===== config.mk =====
export PLATFORM = ihp-sg13g2
export DESIGN_NAME = router_pkt_src
export DESIGN_NICKNAME = d
export VERILOG_FILES = /design/src/rtl/router_pkt_src.sv
export SDC_FILE = /design/constraint.sdc
export NUM_CORES = 1
export LEC_CHECK = 0
export ABC_AREA = 1
export ABC_CLOCK_PERIOD_IN_PS = 1700
export BUFFER_PORTS_ARGS = -buffer_cell sg13g2_buf_2
export CAP_MARGIN = 20
export CORE_UTILIZATION = 45
export DETAILED_ROUTE_END_ITERATION = 10
export PLACE_DENSITY = 0.6
export SETUP_SLACK_MARGIN = 0.5
export SLEW_MARGIN = 30
export SYNTH_ARGS = -nofsm -noshare
export SYNTH_HDL_FRONTEND = slang
export SYNTH_SLANG_ARGS = --single-unit

===== constraint.sdc =====
create_clock -name clock -period 1.7 [get_ports clock]
set_clock_uncertainty 0.1 [all_clocks]
set_input_delay 0.085 -clock clock [delete_from_list [all_inputs] [get_ports clock]]
set_output_delay 0.085 -clock clock [all_outputs]
set_load 0.02 [all_outputs]

===== src/rtl/router_pkt_src.sv =====
`default_nettype none
// ============================================================================
//  Module      : router_pkt_src
//  Description : Router input-port packet source. Buffers a whole payload,
//                then emits header / payload / parity under busy backpressure.
//  Revision    : 1.0  initial release
// ============================================================================
module router_pkt_src #(
  parameter int MAX_LEN    = 63,
  parameter int GAP_CYCLES = 2
) (
  input  logic       clock,
  input  logic       resetn,
  input  logic       req_valid,
  input  logic [1:0] req_addr,
  input  logic [5:0] req_len,
  output logic       req_ready,
  output logic       req_err,
  input  logic       pl_valid,
  input  logic [7:0] pl_data,
  output logic       pl_ready,
  input  logic       busy,
  output logic [7:0] data_out,
  output logic       pkt_valid,
  output logic       pkt_done
);

  typedef enum logic [2:0] {
    S_IDLE = 3'd0,
    S_LOAD = 3'd1,
    S_HDR  = 3'd2,
    S_PLD  = 3'd3,
    S_PAR  = 3'd4,
    S_GAP  = 3'd5
  } state_t;

  localparam logic [7:0] c_gap_last = 8'(GAP_CYCLES - 1);

  state_t     r_state;
  logic [1:0] r_addr;
  logic [5:0] r_len;
  logic [5:0] r_cnt;
  logic [5:0] r_idx;
  logic [7:0] r_parity;
  logic [7:0] r_gap_cnt;
  logic [7:0] r_mem [0:MAX_LEN-1];

  logic       w_req_acc;
  logic       w_req_legal;
  logic       w_pl_acc;
  logic [5:0] w_last;

  assign req_ready   = (r_state == S_IDLE);
  assign pl_ready    = (r_state == S_LOAD);
  assign w_req_acc   = req_valid & req_ready;
  assign w_pl_acc    = pl_valid & pl_ready;
  assign w_req_legal = (req_addr != 2'd3) && (req_len != 6'd0) && (int'(req_len) <= MAX_LEN);
  assign w_last      = r_len - 6'd1;

  // Payload buffer carries no reset: contents are only read after being written.
  always_ff @(posedge clock) begin
    if (w_pl_acc) begin
      r_mem[r_cnt] <= pl_data;
    end
  end

  always_ff @(posedge clock or negedge resetn) begin
    if (!resetn) begin
      r_state   <= S_IDLE;
      r_addr    <= 2'd0;
      r_len     <= 6'd0;
      r_cnt     <= 6'd0;
      r_idx     <= 6'd0;
      r_parity  <= 8'd0;
      r_gap_cnt <= 8'd0;
      data_out  <= 8'd0;
      pkt_valid <= 1'b0;
      pkt_done  <= 1'b0;
      req_err   <= 1'b0;
    end else begin
      pkt_done <= 1'b0;
      req_err  <= 1'b0;
      case (r_state)
        S_IDLE: begin
          if (w_req_acc) begin
            if (w_req_legal) begin
              r_addr   <= req_addr;
              r_len    <= req_len;
              r_parity <= {req_len, req_addr};
              r_cnt    <= 6'd0;
              r_state  <= S_LOAD;
            end else begin
              req_err <= 1'b1;
            end
          end
        end
        S_LOAD: begin
          if (w_pl_acc) begin
            r_parity <= r_parity ^ pl_data;
            r_cnt    <= r_cnt + 6'd1;
            if (r_cnt == w_last) begin
              data_out  <= {r_len, r_addr};
              pkt_valid <= 1'b1;
              r_state   <= S_HDR;
            end
          end
        end
        S_HDR: begin
          if (!busy) begin
            r_idx    <= 6'd0;
            data_out <= r_mem[0];
            r_state  <= S_PLD;
          end
        end
        S_PLD: begin
          if (!busy) begin
            if (r_idx == w_last) begin
              data_out  <= r_parity;
              pkt_valid <= 1'b0;
              r_state   <= S_PAR;
            end else begin
              r_idx    <= r_idx + 6'd1;
              data_out <= r_mem[r_idx + 6'd1];
            end
          end
        end
        S_PAR: begin
          if (!busy) begin
            data_out  <= 8'd0;
            pkt_done  <= 1'b1;
            r_gap_cnt <= 8'd0;
            r_state   <= S_GAP;
          end
        end
        S_GAP: begin
          if (r_gap_cnt == c_gap_last) begin
            r_state <= S_IDLE;
          end else begin
            r_gap_cnt <= r_gap_cnt + 8'd1;
          end
        end
        default: begin
          r_state   <= S_IDLE;
          data_out  <= 8'd0;
          pkt_valid <= 1'b0;
        end
      endcase
    end
  end

endmodule
`default_nettype wire


---- Word-level counts from Yosys, hierarchy flattened ----
Memory sizes are Yosys's and may differ from the RTL's.
Index checks and enable logic that the tools add are counted.
word-level totals
  logic and storage cells ................. 99
  register bits after elaboration ......... 50
  RAM bits ................................ 504
  input port bits ......................... 21
  memories ................................ 1
  output and inout port bits .............. 13
memories
  name   words  width  read ports  clocked after Yosys merged registers in  write ports  line  RTL
  r_mem  63     8      2           0                                        1            46    logic [7:0] r_mem [0:MAX_LEN-1];
operators by class
  equality and inequality tests ........... 20
  add/sub/neg operators ................... 4
  reduce and logical (&&, ||, !) cells .... 15
  bitwise operators ....................... 5
  muxes and demuxes ....................... 43
operators by type and width
  kind                                                                 number
  8-bit 2-to-1 mux                                                     10
  8-bit case mux with 5 select lines                                   1
  6-bit 2-to-1 mux                                                     6
  8-bit case mux with 2 select lines                                   2
  3-bit 2-to-1 mux                                                     9
  6-bit case mux with 2 select lines                                   2
  3-bit case mux with 6 select lines                                   1
  2-bit != test (second input constant)                                8
  6-bit by 1-bit adder with 6-bit output (second input constant)       2
  6-bit == test                                                        2
  1-bit 2-to-1 mux                                                     11
  9-bit AND reduction                                                  1
  8-bit by 1-bit adder with 8-bit output (second input constant)       1
  8-bit by 1-bit == test with 1-bit output (second input constant)     1
  2-bit by 1-bit != test with 1-bit output (second input constant)     4
  4-bit AND reduction                                                  2
  8-bit bitwise XOR                                                    1
  3-bit by 2-bit == test with 1-bit output (second input constant)     2
  3-bit == test (second input constant)                                2
  3-bit AND reduction                                                  2
  6-bit AND reduction                                                  1
  2-bit nonzero test                                                   3
  6-bit nonzero test                                                   1
  6-bit by 1-bit subtractor with 6-bit output (second input constant)  1
  9 further kinds                                                      11

---- Depth between registers and ports, before layout ----
  depth in word-level cells ............... 5
  depth in mapped cells ................... 17
  depth with buffers taken out ............ 16

---- Least setup slack after synthesis ----
No wires, ideal clock.
  kind .................................... register to register
  start ................................... reg r_len[0]
  end ..................................... reg r_state[1]
  cell stages (with the launch flop) ...... 12
  path slack .............................. 0.198 ns
  arrival ................................. 1.275 ns
  path buffers ............................ 3
  clock period less this slack ............ 1.502 ns
  data required time ...................... 1.472 ns
  library setup time ...................... 0.128 ns
  cell sequence ........................... dfrbpq_1 -> buf_16 -> nor2_2 -> nand4_1 -> xnor2_1 -> xnor2_1 -> buf_4 -> a21oi_2 -> buf_8 -> nor2_2 -> nand2_2 -> o21ai_1
on the way
  cells in the longest elaborated chain, start to end .. 4
  elaborated cells on any way between the ends .. 6
  those cells by class .................... add/sub (1); eq/ne (4); reduce/logical (1)
ends and longest elaborated chain
  element                                                                              line      RTL
  start, declared                                                                      41        logic [5:0] r_len;
  start signal, assigned                                                               88        r_len <= req_len;
  6-bit by 1-bit subtractor with 6-bit output *                                        58        assign w_last = r_len - 6'd1;
  6-bit == test, on equally long branches                                              117, 101
  2-bit != test (no line) or 2-bit by 1-bit != test with 1-bit output (tied branches)  -
  9-bit AND reduction (no line) *                                                      -
  end signal, assigned                                                                 69        r_state <= S_IDLE;
  end signal, assigned                                                                 112       r_state <= S_PLD;
  end signal, assigned                                                                 120       r_state <= S_PAR;
  end, declared                                                                        39        state_t r_state;
Mark *: on every way between the ends. The rest lies on a longest branch, timed or not.
A chain may end at the register's enable or synchronous reset.

---- Worst setup path in the final report ----
  start ................................... reg r_idx[1]
  end ..................................... reg data_out[5]
on the way
  cells in the longest elaborated chain, start to end .. 5
  elaborated cells on any way between the ends .. 6
  those cells by class .................... add/sub (1); eq/ne (1); mux (3); memory (1)
ends and longest elaborated chain
  element                                 line  RTL
  start, declared                         43    logic [5:0] r_idx;
  start signal, assigned                  122   r_idx <= r_idx + 6'd1;
  6-bit by 1-bit adder with 6-bit output  123   data_out <= r_mem[r_idx + 6'd1];
  memory 63 x 8 bit                       -
  8-bit 2-to-1 mux *                      117   if (r_idx == w_last) begin
  8-bit 2-to-1 mux *                      116   if (!busy) begin
  8-bit case mux with 5 select lines *    83    case (r_state)
  end signal, assigned                    111   data_out <= r_mem[0];
  end signal, assigned                    118   data_out <= r_parity;
  end signal, assigned                    123
  end, declared                           23    output logic [7:0] data_out,
Mark *: on every way between the ends. The rest lies on a longest branch, timed or not. The select of a mux whose other input is x is not followed.

==> results.txt <==
----------------------------------------------------
[Run status]
  Outcome ... complete, but fails checks
  Failing checks ... max-fanout violations, negative setup slack

[Final layout]
  Commonest non-fill, non-tap cell in the layout ... nand2_1
  N_diodes ... 0
  Fraction of layout instances using a drive strength above 1 ... 17.7%
  Net count of the finished layout ... 4343
  Relative area change from synthesis to final layout ... 27.8%
  Most used cells in the layout excluding fill and tap cells ... 1060 x nand2_1, 580 x o21ai_1, 549 x dfrbpq_1
  Final instance area ... 0.0660 mm2
  Filler cells ... 6115
  Count of placed standard cells in the final layout, fillers left out ... between 4000 and 5000

[Synthesis]
  Share of synthesized area occupied by flip-flops and latches ... 52.6%
  Average size of a mapped cell ... 15.4 um2
  Synth warnings ... 1
  Total of flip-flops plus latches after synthesis ... between 500 and 600
  Synth Flop Type ... dfrbpq_1
  Cell variety after synth ... 31
  Number of instances in the synthesized netlist ... around 3400
  Area of the mapped netlist ... 0.0516 mm2

[Timing]
  Number of max-fanout violations in the final report ... 1
  Max Slew Vio Count ... 0
  Maximum clock rate ... 556 MHz
  Worst-Margin Slew ... 0.394 ns
  Hold violation total from the final report ... 0
  Final critical delay including setup and external delays ... 1.80 ns
  RSZ-0062 raised after global routing ... yes
  Setup violators final ... 8
  Worst slew margin ... 84.3%
  Fraction of the cycle the final worst path needs ... 106%
  Setup ws final ... -0.0997 ns

[Power and ir drop]
  Logic gate share of total power ... 16.1%
  Net switching power ... 8.45 mW
  Leakage component of the power ... 3430 nW
  Internal power of the cells ... 30.4 mW
  Switching power share of the total ... 21.7%
  Total Power Consumption ... 38.8 mW
  Power density normalized to cell area ... 588 mW/mm2
  Sequential fraction of design power ... 51.7%
  Maximum vdd ir drop ... 19400 uV
  Clock network fraction of total power ... 32.2%

[CTS]
  Clock Pin Slew Worst Setup and Hold Paths ... 0.03 ns
  Maximum buffer depth of the clock tree ... 3
  H-tree depth reported by CTS ... 4
  TritonCTS clock tree ... done
  Number of buffers created by CTS ... 87
  Insertion delay of the later-clocked pin in the worst-skew pair ... 0.34 ns
  CTS Root Cell ... buf_16
  Clock sink count ... 554

[Route]
  Per-cell routed wire length ... between 20 and 30 um
  Via count normalized by instance count ... 5.62
  Initial DRT Pass Iterations ... 5
  Number of violations reported at the end of detailed-routing iteration 0 ... around 1400
  Via total after detailed routing ... 24400
  DRC violation count after routing ... 0
  Count of nets left with antenna violations after detail routing ... 0
  Final Routed Wirelength ... between 100000 and 150000 um

[Global route]
  Via count of the first global-routing pass ... 24100
  Routing usage on Metal3 ... 19.3%
  Largest net degree at the start of global routing ... 17
  Metal2 global-route usage ... about a quarter
  Initial antenna violation count ... 0
  Overall global routing resource usage ... 11.0%
  First-pass GRT wire length ... 175000 um
  Global-route Metal4 utilization ... less than 1%
  Aggregate global routing overflow ... 0
  Gr busiest metal ... Metal2

[Worst setup path]
  Setup crit end kind ... register
  Kind of cell adding the most delay to the critical path ... simple AND/OR/NAND/NOR gates
  Crit. path cell count ... 14
  Critical R2R Capture ... data_out[5]$_DFFE_PN0P_
  Critical-path cell with the highest stage delay ... dfrbpq_2
  Worst Path Max Fanout ... 8
  Data arrival time of the critical path ... 1.91 ns
  Destination of the critical timing path ... data_out[5]$_DFFE_PN0P_
  Critical path data required time ... about 1.8 ns
  CP Launch Point ... r_idx[1]$_DFFE_PN0P_
  Worst-path cell chain ... buf_8, nand3_1, buf_2, nand2_2, buf_16, buf_4, nor2_1, nand2_1, nand3_1, nand3_1, nand3_1, nand2_1, nand2_1, a21oi_1
  Category of the critical setup timing path ... register to register
  Worst Reg-to-Reg Cells ... 14
  Buffers & Inverters on Critical Path ... 4
  Source of the worst register-to-register timing path ... r_idx[1]$_DFFE_PN0P_
  Crit-path max cell delay ... 0.19 ns
  Kind of launch point of the worst setup path ... register
  Critical Path Most Common Cell ... nand3_1
  Register-to-Register Setup Slack ... -0.1 ns

[Floorplan]
  Floorplan die width ... 374 um
  Standard-cell row count ... 89
  Die Footprint ... 0.140 mm2
  Tapcell Cnt ... 0
  Placeable core region ... 0.114 mm2
  I/O Pins ... 34
  Die height ... 374 um
  Starting density of the core ... 45.4%

[Place]
  Buffers on Ports ... 33
  HPWL after detailed placement ... about 88000 um
  Number of placed instances, taps included ... 4068
  Worst slack after detailed placement ... -0.358 ns
  Dpl cell area ... 0.0566 mm2
  RePlAce Congestion ... 0.469

[Run]
  Max-capacitance violation count ... 0

[Worst hold path]
  Hold Crit Class ... primary input to register

----------------------------------------------------
worst min-delay path, stage by stage:
cell and delay [ns]:
buf_2 0.06, inv_1 0.22, o21ai_1 0.14
power by group through the flow:
stage	Combinational (mW)	Clock (mW)	Sequential (mW)
floorplan	3.49	0	20.0
global placement	5.37	0	20.2
detailed placement	5.43	0	20.2
global route	6.81	13.0	20.2
CTS	5.99	12.6	20.1
finish	6.25	12.5	20.1
sequential cells by signal (all words and copies together), names as in the netlist, 3 cells and up:
register	count
r_len	6
r_idx	6
r_mem	504
r_state	3
data_out	8
r_cnt	6
r_parity	8
r_gap_cnt	8
what timing repair did:
item / CTS / global route
pin swaps: 47 / 48
gates resized for setup: 341 / 227
hold endpoints to repair: 32 / 0
hold buffers: 20 / 0
endpoints found under the setup margin: 552 / 554
setup buffers: 108 / 37
cell families (layout without fill, tap and decap cells):
kind of cell	Yosys count	count (layout)	synth area share [%]
muxes	3	3	0.105
DFF	554	554	52.6
other	1	504	0.0141
buffers and inverters	429	895	9.73
AOI/OAI and AO/OA	683	683	12.2
xor gates and xnor gates	13	13	0.365
and+or+nand+nor	1679	1679	25.0
worst min path at each step:
stage	endpoint	from	depth (start not counted)
floorplan	pkt_done$_DFF_PN0_	busy	1
global placement	pkt_done$_DFF_PN0_	busy	2
detailed placement	pkt_done$_DFF_PN0_	busy	2
CTS	r_parity[2]$_DFFE_PN0P_	pl_valid	7
global route	r_mem[1][5]$_DFFE_PP_	pl_data[5]	3
finish	r_mem[0][5]$_DFFE_PP_	pl_data[5]	3
metal layers:
metal	wire [um]	share of wire (%)
Metal2	58500	49
Metal4	3890	3.3
Metal3	56800	48
Metal5	51	0.043
through the flow:
step	util [%]	hold WS, ns	setup TNS [ns]
4_1_cts	56.5	0.0277	-0.341
2_1_floorplan	-	0.0475	0
5_1_grt	58.0	0.0893	-1.71
3_5_place_dp	49.7	0.146	-2.56
6_report	58.0	0.123	-0.467
3_3_place_gp	49.7	0.149	-2.36
synthesized netlist by cell type, types with 3 or more instances:
cell type / count / share of area (%)
buf_1: 83 / 1.2
mux2_1: 3 / 0.11
and2_1: 10 / 0.18
buf_2: 63 / 1.1
xor2_1: 3 / 0.084
nor3_1: 14 / 0.25
o21ai_1: 580 / 10
buf_8: 71 / 3.2
inv_2: 10 / 0.14
xnor2_1: 10 / 0.28
dfrbpq_1: 554 / 53
nand2_2: 33 / 0.70
a21oi_1: 53 / 0.93
nor2b_1: 44 / 0.77
inv_1: 93 / 0.98
nor2_1: 130 / 1.8
nand3_1: 209 / 3.7
nand2b_1: 6 / 0.11
nor2_2: 10 / 0.21
inv_4: 4 / 0.084
nand2_1: 1207 / 17
a22oi_1: 47 / 0.99
buf_4: 104 / 2.9
nand4_1: 12 / 0.25
area by class of cell:
class,instances,area (um2),share of cell area (%)
Clock buffer,98,4450,6.73
Inverter,107,644,0.976
Multi-Input combinational cell,2378,20100,30.5
Sequential cell,554,27100,41.1
Tie cell,504,3660,5.54
Timing Repair Buffer,690,10000,15.2
No activity file was read; power rests on OpenSTA's default activity.
